$ cat src/rtl/isa_pkg.sv
// Shared ISA definitions for the memory-access stage: opcodes, access sizes, FSM states, decode helpers.
package isa_pkg;

    localparam logic [5:0] OP_LB  = 6'h20;
    localparam logic [5:0] OP_LH  = 6'h21;
    localparam logic [5:0] OP_LW  = 6'h23;
    localparam logic [5:0] OP_LBU = 6'h24;
    localparam logic [5:0] OP_LHU = 6'h25;
    localparam logic [5:0] OP_SB  = 6'h28;
    localparam logic [5:0] OP_SH  = 6'h29;
    localparam logic [5:0] OP_SW  = 6'h2B;

    typedef enum logic [1:0] {
        BYTE = 2'd0,
        HALF = 2'd1,
        WORD = 2'd2
    } size_e;

    typedef enum logic {
        IDLE = 1'b0,
        REQ  = 1'b1
    } state_e;

    typedef struct packed {
        logic  is_mem;
        logic  is_load;
        logic  is_signed;
        size_e size;
    } dec_t;

    // Fields carried unchanged from EX/MA to MA/WB
    typedef struct packed {
        logic [31:0] ir;
        logic [31:0] alu;
        logic        flag;
        logic [31:0] npc;
    } pt_t;

    // Classify an opcode as load/store and its access width
    function automatic dec_t decode(input logic [5:0] op);
        dec_t d;
        d = '{is_mem: 1'b0, is_load: 1'b0, is_signed: 1'b0, size: WORD};
        case (op)
            OP_LB:   d = '{is_mem: 1'b1, is_load: 1'b1, is_signed: 1'b1, size: BYTE};
            OP_LH:   d = '{is_mem: 1'b1, is_load: 1'b1, is_signed: 1'b1, size: HALF};
            OP_LW:   d = '{is_mem: 1'b1, is_load: 1'b1, is_signed: 1'b0, size: WORD};
            OP_LBU:  d = '{is_mem: 1'b1, is_load: 1'b1, is_signed: 1'b0, size: BYTE};
            OP_LHU:  d = '{is_mem: 1'b1, is_load: 1'b1, is_signed: 1'b0, size: HALF};
            OP_SB:   d = '{is_mem: 1'b1, is_load: 1'b0, is_signed: 1'b0, size: BYTE};
            OP_SH:   d = '{is_mem: 1'b1, is_load: 1'b0, is_signed: 1'b0, size: HALF};
            OP_SW:   d = '{is_mem: 1'b1, is_load: 1'b0, is_signed: 1'b0, size: WORD};
            default: d = '{is_mem: 1'b0, is_load: 1'b0, is_signed: 1'b0, size: WORD};
        endcase
        return d;
    endfunction

    // Natural alignment check; byte accesses can never be misaligned
    function automatic logic misaligned(input size_e size, input logic [1:0] a);
        logic m;
        case (size)
            HALF:    m = a[0];
            WORD:    m = (a != 2'b00);
            default: m = 1'b0;
        endcase
        return m;
    endfunction

endpackage

$ cat src/rtl/ma_lane_fmt.sv
// Little-endian byte-lane steering: store enables/data and load extraction/extension.
module ma_lane_fmt
    import isa_pkg::*;
(
    input  size_e       size_i,
    input  logic        signed_i,
    input  logic [1:0]  a_i,
    input  logic [31:0] rt_i,
    input  logic [31:0] rdata_i,
    output logic [3:0]  be_o,
    output logic [31:0] wdata_o,
    output logic [31:0] ldata_o
);

    logic [31:0] byte_sh;
    logic [31:0] half_sh;

    // Shift the addressed lane down to bit 0 and build store/load views
    always_comb begin
        byte_sh = rdata_i >> {a_i, 3'b000};
        half_sh = rdata_i >> {a_i[1], 4'b0000};
        be_o    = 4'b1111;
        wdata_o = rt_i;
        ldata_o = rdata_i;
        case (size_i)
            BYTE: begin
                be_o    = 4'b0001 << a_i;
                wdata_o = {4{rt_i[7:0]}};
                ldata_o = {{24{signed_i & byte_sh[7]}}, byte_sh[7:0]};
            end
            HALF: begin
                be_o    = a_i[1] ? 4'b1100 : 4'b0011;
                wdata_o = {2{rt_i[15:0]}};
                ldata_o = {{16{signed_i & half_sh[15]}}, half_sh[15:0]};
            end
            default: begin
                be_o    = 4'b1111;
                wdata_o = rt_i;
                ldata_o = rdata_i;
            end
        endcase
    end

endmodule

$ cat src/rtl/ma_stage.sv
// Memory-access pipeline stage: issues load/store over a req/ack port, stalls upstream while outstanding.
module ma_stage
    import isa_pkg::*;
#(
    parameter int unsigned TIMEOUT = 16,
    parameter int unsigned TO_W    = 5
) (
    input  logic        clk,
    input  logic        rst,
    input  logic        in_valid,
    input  logic [31:0] IRin,
    input  logic [31:0] ALUOutin,
    input  logic [31:0] Rtin,
    input  logic        Flagin,
    input  logic [31:0] NPCin,
    output logic        stall,
    output logic        mem_req,
    output logic        mem_we,
    output logic [31:0] mem_addr,
    output logic [3:0]  mem_be,
    output logic [31:0] mem_wdata,
    input  logic        mem_ack,
    input  logic [31:0] mem_rdata,
    output logic        wb_valid,
    output logic [31:0] MemDataout,
    output logic [31:0] ALUOutout,
    output logic [31:0] IRout,
    output logic        Flagout,
    output logic [31:0] NPCout,
    output logic        addr_err,
    output logic        bus_err
);

    localparam logic [TO_W-1:0] TO_LAST = TO_W'(TIMEOUT - 1);

    state_e          state_q, state_d;
    logic [TO_W-1:0] cnt_q, cnt_d;
    logic            mem_req_q, mem_req_d;
    logic            mem_we_q, mem_we_d;
    logic [31:0]     mem_addr_q, mem_addr_d;
    logic [3:0]      mem_be_q, mem_be_d;
    logic [31:0]     mem_wdata_q, mem_wdata_d;
    pt_t             pt_lat_q, pt_lat_d;
    pt_t             pt_out_q, pt_out_d;
    logic [31:0]     memdata_q, memdata_d;
    logic            wb_valid_q, wb_valid_d;
    logic            addr_err_q, addr_err_d;
    logic            bus_err_q, bus_err_d;

    pt_t         pt_in;
    dec_t        dec_in, dec_lat;
    size_e       fmt_size;
    logic        fmt_signed;
    logic [1:0]  fmt_a;
    logic [3:0]  fmt_be;
    logic [31:0] fmt_wdata;
    logic [31:0] fmt_ldata;

    assign pt_in = '{ir: IRin, alu: ALUOutin, flag: Flagin, npc: NPCin};

    // Lane formatter sees the live instruction in IDLE and the latched one in REQ
    always_comb begin
        dec_in     = decode(IRin[31:26]);
        dec_lat    = decode(pt_lat_q.ir[31:26]);
        fmt_size   = (state_q == REQ) ? dec_lat.size      : dec_in.size;
        fmt_signed = (state_q == REQ) ? dec_lat.is_signed : dec_in.is_signed;
        fmt_a      = (state_q == REQ) ? pt_lat_q.alu[1:0] : ALUOutin[1:0];
    end

    ma_lane_fmt u_lane_fmt (
        .size_i   (fmt_size),
        .signed_i (fmt_signed),
        .a_i      (fmt_a),
        .rt_i     (Rtin),
        .rdata_i  (mem_rdata),
        .be_o     (fmt_be),
        .wdata_o  (fmt_wdata),
        .ldata_o  (fmt_ldata)
    );

    // Next-state, request and write-back output logic
    always_comb begin
        state_d     = state_q;
        cnt_d       = cnt_q;
        mem_req_d   = mem_req_q;
        mem_we_d    = mem_we_q;
        mem_addr_d  = mem_addr_q;
        mem_be_d    = mem_be_q;
        mem_wdata_d = mem_wdata_q;
        pt_lat_d    = pt_lat_q;
        pt_out_d    = pt_out_q;
        memdata_d   = memdata_q;
        wb_valid_d  = 1'b0;
        addr_err_d  = 1'b0;
        bus_err_d   = 1'b0;
        stall       = 1'b0;

        case (state_q)
            IDLE: begin
                if (in_valid) begin
                    if (!dec_in.is_mem) begin
                        wb_valid_d = 1'b1;
                        pt_out_d   = pt_in;
                        memdata_d  = 32'h0;
                    end else if (misaligned(dec_in.size, ALUOutin[1:0])) begin
                        addr_err_d = 1'b1;
                        pt_out_d   = pt_in;
                        memdata_d  = 32'h0;
                    end else begin
                        stall       = 1'b1;
                        state_d     = REQ;
                        cnt_d       = '0;
                        mem_req_d   = 1'b1;
                        mem_we_d    = !dec_in.is_load;
                        mem_addr_d  = {ALUOutin[31:2], 2'b00};
                        mem_be_d    = fmt_be;
                        mem_wdata_d = fmt_wdata;
                        pt_lat_d    = pt_in;
                    end
                end
            end
            REQ: begin
                if (mem_ack) begin
                    state_d    = IDLE;
                    mem_req_d  = 1'b0;
                    wb_valid_d = 1'b1;
                    pt_out_d   = pt_lat_q;
                    memdata_d  = (dec_lat.is_mem && dec_lat.is_load) ? fmt_ldata : 32'h0;
                end else if (cnt_q == TO_LAST) begin
                    state_d   = IDLE;
                    mem_req_d = 1'b0;
                    bus_err_d = 1'b1;
                end else begin
                    stall = 1'b1;
                    cnt_d = TO_W'(cnt_q + 1'b1);
                end
            end
            default: begin
                state_d   = IDLE;
                mem_req_d = 1'b0;
            end
        endcase
    end

    // State and output registers with synchronous reset
    always_ff @(posedge clk) begin
        if (rst) begin
            state_q     <= IDLE;
            cnt_q       <= '0;
            mem_req_q   <= 1'b0;
            mem_we_q    <= 1'b0;
            mem_addr_q  <= 32'h0;
            mem_be_q    <= 4'h0;
            mem_wdata_q <= 32'h0;
            pt_lat_q    <= '0;
            pt_out_q    <= '0;
            memdata_q   <= 32'h0;
            wb_valid_q  <= 1'b0;
            addr_err_q  <= 1'b0;
            bus_err_q   <= 1'b0;
        end else begin
            state_q     <= state_d;
            cnt_q       <= cnt_d;
            mem_req_q   <= mem_req_d;
            mem_we_q    <= mem_we_d;
            mem_addr_q  <= mem_addr_d;
            mem_be_q    <= mem_be_d;
            mem_wdata_q <= mem_wdata_d;
            pt_lat_q    <= pt_lat_d;
            pt_out_q    <= pt_out_d;
            memdata_q   <= memdata_d;
            wb_valid_q  <= wb_valid_d;
            addr_err_q  <= addr_err_d;
            bus_err_q   <= bus_err_d;
        end
    end

    assign mem_req    = mem_req_q;
    assign mem_we     = mem_we_q;
    assign mem_addr   = mem_addr_q;
    assign mem_be     = mem_be_q;
    assign mem_wdata  = mem_wdata_q;
    assign wb_valid   = wb_valid_q;
    assign MemDataout = memdata_q;
    assign ALUOutout  = pt_out_q.alu;
    assign IRout      = pt_out_q.ir;
    assign Flagout    = pt_out_q.flag;
    assign NPCout     = pt_out_q.npc;
    assign addr_err   = addr_err_q;
    assign bus_err    = bus_err_q;

endmodule

$ cat config.mk
export PLATFORM = asap7
export DESIGN_NAME = ma_stage
export DESIGN_NICKNAME = d
export VERILOG_FILES = /design/src/rtl/isa_pkg.sv /design/src/rtl/ma_lane_fmt.sv /design/src/rtl/ma_stage.sv
export SDC_FILE = /design/constraint.sdc
export NUM_CORES = 1
export LEC_CHECK = 0
export ABC_CLOCK_PERIOD_IN_PS = 420
export BUFFER_PORTS_ARGS = -buffer_cell BUFx3_ASAP7_75t_R
export CORE_UTILIZATION = 38
export CORNER = TC
export CTS_BUF_LIST = BUFx16f_ASAP7_75t_R
export CTS_CLUSTER_DIAMETER = 50
export DETAILED_ROUTE_END_ITERATION = 8
export PLACE_DENSITY = 0.7
export SETUP_SLACK_MARGIN = 5.0
export SLEW_MARGIN = 25
export SYNTH_ARGS = -nofsm -noshare
export SYNTH_HDL_FRONTEND = slang
export SYNTH_SLANG_ARGS = --single-unit
$ cat constraint.sdc
# times in ps, capacitances in fF
create_clock -name clk -period 420 [get_ports clk]
set_input_delay 42 -clock clk [delete_from_list [all_inputs] [get_ports clk]]
set_output_delay 42 -clock clk [all_outputs]
set_load 2 [all_outputs]
After elaboration in Yosys (flattened, before gate mapping). Index checks and enable logic that the tools add are counted. W data, S select, Z words.

$add $sub $neg: 1. Equality and inequality tests: 28. Shift operators: 3. Mux-type cells: 48. Bitwise logic cells: 6. Reductions and logical operators: 10.

Operator list (count): $mux W97 (4); $pmux W97 S2 (1); $pmux W32 S2 (3); $mux W32 (5); $eq A6 B6 Y1 const B (16); $pmux W5 S8 (2); $shr A32 B5 Y16 (1); $shr A32 B5 Y8 (1); $mux W5 (5); $mux W1 (19); $ne A2 B2 Y1 const B (6); $pmux W5 S2 (1); $pmux W1 S2 (4); $pmux W4 S2 (1); $reduce_and A4 Y1 (2); $add A5 B1 Y5 const B (1); $eq A5 B4 Y1 const B (1); $reduce_and A5 Y1 (1); $eq A2 B1 Y1 const B (2); $mux W2 (2); $mux W4 (1); $not A1 Y1 (4); $reduce_or A4 Y1 (1); $shl A1 B2 Y4 const A (1); 10 further kinds (11).

Bits in registers: 303. Input port bits: 165. Output and inout bits: 203. Logic and storage cells: 115.

Logic depth before layout (Yosys ltp). Gate-level depths: netlist (run 1).

Depth after elaboration: 11. Gate-level depth with buffers: 11.

Modules after synthesis. From an unflattened synthesis (run 1), not the netlist that was laid out.

Cell total of the unflattened synthesis: 1870. Area, all modules: 220.537 µm².

Modules (own cells, without submodules): ma_stage (instances 1, cells each 1695, area an instance 203.347 µm², sequential area each 79.607 µm²); ma_lane_fmt (instances 1, cells each 175, area an instance 17.190 µm², sequential area each 0.000 µm²).

Worst setup path before layout (run 1). OpenSTA, ideal clock, no wires.

Kind: reg-to-reg. Start: register pt_lat_q[94] (netlist name). End: register memdata_q[11] (netlist: MemDataout[11]). Data arrival time: 296.4 ps. Slack: 103.1 ps. Stages on the path, launching flop included: 10. Clock period less this slack: 316.9 ps. Cell sequence: DFFHQNx1 > OA211x2 > AND4x1 > AO21x1 > BUFx3 > NOR2x1 > BUFx3 > AND3x2 > AO221x1 > AO32x1.

Word-level cells in the longest chain between the ends: 8. Elaborated cells on any way between the ends: 19. Those cells by class: 9 x eq/ne; 7 x mux; 1 x bitwise; 2 x reduce/logical.

RTL lines: from (decl) (RTL line ma_stage.sv:43) `pt_t pt_lat_q, pt_lat_d;`; from (signal assigned) (RTL line ma_stage.sv:169) `pt_lat_q <= pt_lat_d;`; $eq A6 B6 Y1 (RTL line isa_pkg.sv:43) `case (op)`; $pmux W5 S8 * (RTL line isa_pkg.sv:43); $mux W2 or $mux W1 (tied branches) (RTL line ma_stage.sv:65, ma_stage.sv:66); $eq A2 B1 Y1, or another cell as far along (RTL line ma_lane_fmt.sv:25) `case (size_i)`; $pmux W32 S2 (RTL line ma_lane_fmt.sv:25); $mux W32 * (RTL line ma_stage.sv:128) `memdata_d = (dec_lat.is_mem && dec_lat.is_load) ? fmt_ldata : 32'h0;`; $mux W32 * (RTL line ma_stage.sv:123) `if (mem_ack) begin`; $pmux W32 S2 * (RTL line ma_stage.sv:98) `case (state_q)`; to (signal assigned) (RTL line ma_stage.sv:171) `memdata_q <= memdata_d;`; to (decl) (RTL line ma_stage.sv:45) `logic [31:0] memdata_q, memdata_d;`.

Every way passes the cells marked *; elsewhere a longest branch is shown, timed or not. The select of a mux whose other input is x is not followed. A chain may end at the register's enable or synchronous reset.

Worst setup path after layout (run 1).
Start: register state_q. End: register pt_out_q, in the netlist NPCout[17].

Word-level cells in the longest chain between the ends: 3. Elaborated cells on any way between the ends: 6. Those cells by class: 3 x eq/ne; 1 x mux; 1 x bitwise; 1 x reduce/logical.

RTL lines: from (decl) (RTL line ma_stage.sv:36) `state_e state_q, state_d;`; from (signal assigned) (RTL line ma_stage.sv:162) `state_q <= state_d;`; $not A1 Y1 (no source line); $ne A3 B3 Y1 (no source line) or $ne A2 B2 Y1 (tied branches); $reduce_and A3 Y1 (no source line); to (signal assigned) (RTL line ma_stage.sv:170) `pt_out_q <= pt_out_d;`; to (decl) (RTL line ma_stage.sv:44) `pt_t pt_out_q, pt_out_d;`.

Several ways; a longest one is shown, not always the timed one.

==> flow_summary.ini, run 1 <==
[logic_synthesis]
ys_seq_area_share_pct = 41.0
synth_warnings = 1
ys_types = 33
syn_area_um2 = 194
syn_avg_cell_area_um2 = 0.131
ys_ff_latch = 273
syn_inst = 1477

[drt]
routed_wl_um = 5040
first_pass_iters = 4
avgRoutedWirePerCell_um = 2.55
drc = 0
ant_nets = 0
vias = 15100
drt_iter0_drc = 321
post_drt_via_cell_ratio = 7.63

[global_routing]
grt_util_all_layers_pct = 9.68
grt_pass1_vias = 14100
gr-total-overflow = 0
grt_pass1_wl_um = 7670
grt_start_max_net_pins = 166

[critical_path]
path_max_fanout = 83
crit_type = register to register
cp_slowest_cell = OA211x2
startpoint_type = register
crit_chain = BUFx4 -> AO21x1 -> OA21x2 -> BUFx6f -> OA211x2 -> AOI211x1
required_ps = 469
cpPeakStageDelay_ps = 101
arrival_ps = 501
cp-end-kind = register

[timing]
worst_slack_ps = -32.4
report.final.slew_viol_count = 0
period_needed_ps = 452
setup_violations = 48
worst_pin_slew_ps = 273
fin_setup_tns_ps = -1013
hold_viol_final = 0
fmax_ghz = 2.21
rsz0062_at_grt = false
fin_crit_sh_pct = 108
clock_skew_ps = 8.80
timing.slew.headroom_pct = 14.6

[cts]
cts_setup_buffers = 0
clkTransAtPathRegs_ps = 20
h-tree-depth = 1
clkSinkCount = 273
clk_path_buf_depth = 3
insertion_delay_ps = 73
cts-root-buf = BUFx16f
cts_tree = built
cts-buffers-inserted = 18

[place]
gp_congestion = 0.559
hpwl_um = 3430
place_inst = 1871
port_buffers = 365

[layout]
area_growth_pct = 21.4
fin_nets = 1964
fillers = 2412
drive_gt1_share_pct = 46.6
layout_common_cells = BUFx3 (372), DFFHQNx1 (272), OA211x2 (234)
finalNonFillerCells = 1977
n_antenna_cell = 0
mostFrequentLayoutCell = BUFx3

[die]
die_x_um = 24.6
core_um2 = 506
placementRows = 83
die_area_um2 = 605
start_util_pct = 38.4
ios = 368
die_y_um = 24.6

[min_path]
hold_class = primary input to register

[power_and_ir_drop]
p_per_area_nw_per_um2 = 7410
power_mw = 1.75
worst_ir_drop_vdd_v = 0.00311
p_leak_nw = 227

[status]
violations = negative setup slack
status = finished with violations

[run]
max-cap-violations = 0
[per-layer routing]
metal | up-vias | routed length, um | GRT usage (%)
M7 | - | 0 | 0
M6 | 0 | 0 | 0
M5 | 2 | 169 | 1.92
M4 | 210 | 577 | 3.52
M3 | 1041 | 2370 | 19.3
M2 | 8131 | 1920 | 22.4
M1 | 5701 | - | -
[what timing repair did]
action | in CTS | in global routing
hold buffers | 67 | 4
setup endpoints to repair | 0 | 27
resized for setup | 0 | 1
hold endpoints to repair | 73 | 4
[critical path, delay by kind of cell (launching register included)]
kind,cells,cell delay (ps)
flip-flops,1,78
AO/OA/AOI/OAI,4,185
buffers and inverters,2,81
[worst paths after layout]
path | start | depth (start not counted) | slack [ps] | to
setup / recovery | state_q | 6 | -32 | NPCout[17]
hold / removal | IRin[27] | 2 | 3 | pt_lat_q[92]
setup reg to reg | state_q | 6 | -32 | NPCout[17]
hold reg to reg | NPCout[22] | 1 | 58 | NPCout[22]
[layout make-up]
cell class | count | area [um2] | area share, %
clock buffer | 21 | 6.74 | 2.86
clock inverter | 11 | 1.12 | 0.476
inverter | 215 | 9.48 | 4.02
multi-input combinational | 828 | 92.5 | 39.3
sequential | 273 | 79.6 | 33.8
tap | 166 | 4.84 | 2.05
tie | 2 | 0.0875 | 0.0371
timing repair buffer | 461 | 41.2 | 17.5
[flip-flops by register name (all words and copies together) (netlist names)]
name,flops
NPCout,32
mem_wdata,32
mem_we,1
cnt_q,5
bus_err,1
ALUOutout,32
IRout,32
mem_be,4
state_q,1
mem_addr,1
MemDataout,32
pt_lat_q,96
mem_req,1
wb_valid,1
Flagout,1
addr_err,1
[power breakdown]
part	switching (mW)	internal, mW
Sequential	0.0182	0.807
Clock	0.302	0.355
Combinational	0.132	0.132
[cell usage after synthesis]
master	instances	area share, %
NOR2x1	10	0.45
AOI211x1	115	10
AO221x1	10	0.75
AOI21x1	6	0.36
BUFx3	17	0.77
OA21x2	53	2.8
BUFx4f	2	0.12
AOI22x1	16	1.2
OR5x1	1	0.060
OR4x2	1	0.060
AO22x2	1	0.075
INVx4	1	0.045
AND5x1	1	0.060
OR4x1	3	0.16
AND4x1	2	0.11
DFFHQNx1	273	41
AO21x2	1	0.053
OA211x2	234	14
OR2x2	12	0.54
AO21x1	63	2.8
BUFx2	135	5.1
AND2x2	40	1.8
BUFx6f	6	0.45
OR3x1	56	2.5
AND3x1	22	0.99
TIELOx1	1	0.023
AND3x2	1	0.053
NAND2x1	169	7.6
NAND2x2	4	0.30
INVx1	214	4.8
OAI21x1	3	0.18
AO32x1	3	0.18
OR2x6	1	0.090
[cells by family after synthesis]
| kind of cell | after synthesis | share of synthesized area [%] |
|---|---|---|
| AOI/OAI and AO/OA | 505 | 32.9 |
| and+or+nand+nor | 323 | 14.8 |
| other | 1 | 0.0225 |
| DFF | 273 | 41.0 |
| buffers and inverters | 375 | 11.3 |
[through the flow]
step	util, %	setup slack, ps	area, um2	hold WS, ps
final	46.6	-32.4	236	3.06
after global routing	46.6	6.08	236	0.0565
after CTS	46.3	15.4	234	0.0248
after detailed placement	43.8	43.9	221	57.8
after global placement	43.8	49.3	221	58.2
after floorplan	-	103	194	49.5
No activity file was read; power rests on OpenSTA's default activity.
==> run 2: changes to the inputs <==
--- a/config.mk
+++ b/config.mk
@@ -7,6 +7,7 @@
 export LEC_CHECK = 0
 export ABC_CLOCK_PERIOD_IN_PS = 420
 export BUFFER_PORTS_ARGS = -buffer_cell BUFx3_ASAP7_75t_R
+export CORE_MARGIN = 1.5
 export CORE_UTILIZATION = 38
 export CORNER = TC
 export CTS_BUF_LIST = BUFx16f_ASAP7_75t_R
==> flow_summary.ini, run 2 (same netlist as run 1, synthesis figures left out) <==
[critical_path]
cp-end-kind = register
cp_slowest_cell = DFFHQNx3
arrival_ps = 469
rr_worst_depth = 6
critical_path.most_common_cell = BUFx24
r2r-end = NPCout[17]
path_buf_inv = 4
cpPeakStageDelay_ps = 84
timing.rr.start = state_q
reg2reg_slack_ps = 0.4
crit_type = register to register
crit_chain = BUFx6f -> BUFx24 -> BUFx24 -> BUFx8 -> OA211x2 -> AOI211x1
cp_top_family = buffers and inverters
required_ps = 470
crit_start = state_q
startpoint_type = register
crit_end = NPCout[17]
path_max_fanout = 61
crit_cells = 6

[die]
die_area_um2 = 655
die_x_um = 25.6
start_util_pct = 38.4
ios = 368
core_um2 = 506
placementRows = 83
die_y_um = 25.6

[layout]
layout_common_cells = BUFx3 (376), DFFHQNx1 (272), OA211x2 (234)
largest_reg_flops = 96
fillers = 2417
n_antenna_cell = 0
drive_gt1_share_pct = 46.1
top_register = pt_lat_q
fin_nets = 1955
area_growth_pct = 20.4
mostFrequentLayoutCell = BUFx3

[cts]
cts_tree = built
clkSinkCount = 273
insertion_delay_ps = 72
cts-root-buf = BUFx16f
h-tree-depth = 1
cts-buffers-inserted = 17
clkTransAtPathRegs_ps = 17
clk_path_buf_depth = 3

[global_routing]
grt_pass1_vias = 13800
grt_start_max_net_pins = 126
grt_pass1_wl_um = 7900
grt_util_all_layers_pct = 9.36
gr-total-overflow = 0

[status]
status = completed

[min_path]
hold_class = primary input to register
whs_path_depth = 2

[power_and_ir_drop]
p_per_area_nw_per_um2 = 7090
p_leak_nw = 224
internal_power_mw = 1.22
power_switching_share_pct = 26.1
sequentialPowerShare_pct = 49.8
worst_ir_drop_vdd_v = 0.00271
power.switching_uw = 433
power_frac_comb_pct = 15.9
power.clock.fraction_pct = 34.4

[timing]
timing.slew.headroom_pct = 47.5
fin_setup_tns_ps = 0
fin_crit_sh_pct = 99.9
worst_slack_ps = 0.418
report.final.slew_viol_count = 0
hold_viol_final = 0
worst_pin_slew_ps = 168
clock_skew_ps = 7.50
hold_slack_ps = 3.49
fmax_ghz = 2.38
period_needed_ps = 420
rsz0062_at_grt = false
setup_violations = 0

[run]
max-cap-violations = 0

[drt]
ant_nets = 0
dr_wl_m4_um = 659
drt_iter0_drc = 354
post_drt_via_cell_ratio = 7.68
dr.max_layer_used = M5
wl_m2_um = 2090
routed_wl_um = 5330
first_pass_iters = 4
wl_m3_um = 2360
drc = 0
avgRoutedWirePerCell_um = 2.72
vias = 15100

[place]
gp_congestion = 0.564
port_buffers = 365
hpwl_um = 3730
pre_cts_ws_ps = 44.3
-- run 2: how the worst min path moves through the flow --
stage                       startpoint      endpoint  slack [ps]
final                         NPCin[2]   pt_lat_q[2]           3
after global routing           IRin[1]  pt_lat_q[66]         0.1
after CTS                    NPCin[22]  pt_lat_q[22]        0.02
after detailed placement     NPCout[7]     NPCout[7]          58
after global placement    ALUOutout[7]  ALUOutout[7]          58
after floorplan                mem_ack       bus_err          49
-- run 2: worst register-to-register path: cells and delay by family, from the launching register on --
family	cells	stage delay (ps)
buffers and inverters	4	250
flip-flops	1	84
AO/OA/AOI/OAI	2	63
-- run 2: through the flow --
step / util, % / instances / instance area, um2 / power (mW)
floorplan: - / 1478 / 194 / 1.00
global placement: 43.8 / 1874 / 222 / 1.10
detailed placement: 43.8 / 1874 / 222 / 1.10
CTS: 45.9 / 1958 / 232 / 1.67
global route: 46.2 / 1963 / 234 / 1.70
finish: 46.2 / 1963 / 234 / 1.66
-- run 2: timing repair --
item	CTS	global route
hold buffers	58	2
resized for setup	0	4
setup endpoints to repair	0	30
setup buffers	0	0
hold endpoints to repair	58	2
-- run 2: cell type report --
| class | instances | area (um2) | share of cell area, % |
|---|---|---|---|
| inverter | 215 | 9.48 | 4.06 |
| timing repair buffer | 453 | 40.5 | 17.4 |
| tap | 166 | 4.84 | 2.07 |
| sequential | 273 | 79.6 | 34.1 |
| clock inverter | 9 | 1.08 | 0.462 |
| tie | 2 | 0.0875 | 0.0374 |
| clock buffer | 17 | 5.45 | 2.33 |
| multi-input combinational | 828 | 92.5 | 39.6 |
-- run 2: power by group through the flow --
stage                     combinational [mW]  sequential, mW  clock (mW)
after global routing                   0.276           0.824       0.599
after global placement                 0.253           0.849           0
after CTS                              0.264           0.826       0.576
after detailed placement               0.254           0.850           0
after floorplan                        0.155           0.847           0
final                                  0.263           0.825       0.570
-- run 2: metal layers --
layer,global-route usage (%),vias up
M7,0,-
M5,2.26,0
M1,-,5678
M2,22.4,8145
M4,3.72,222
M6,0,0
M3,17.4,1036
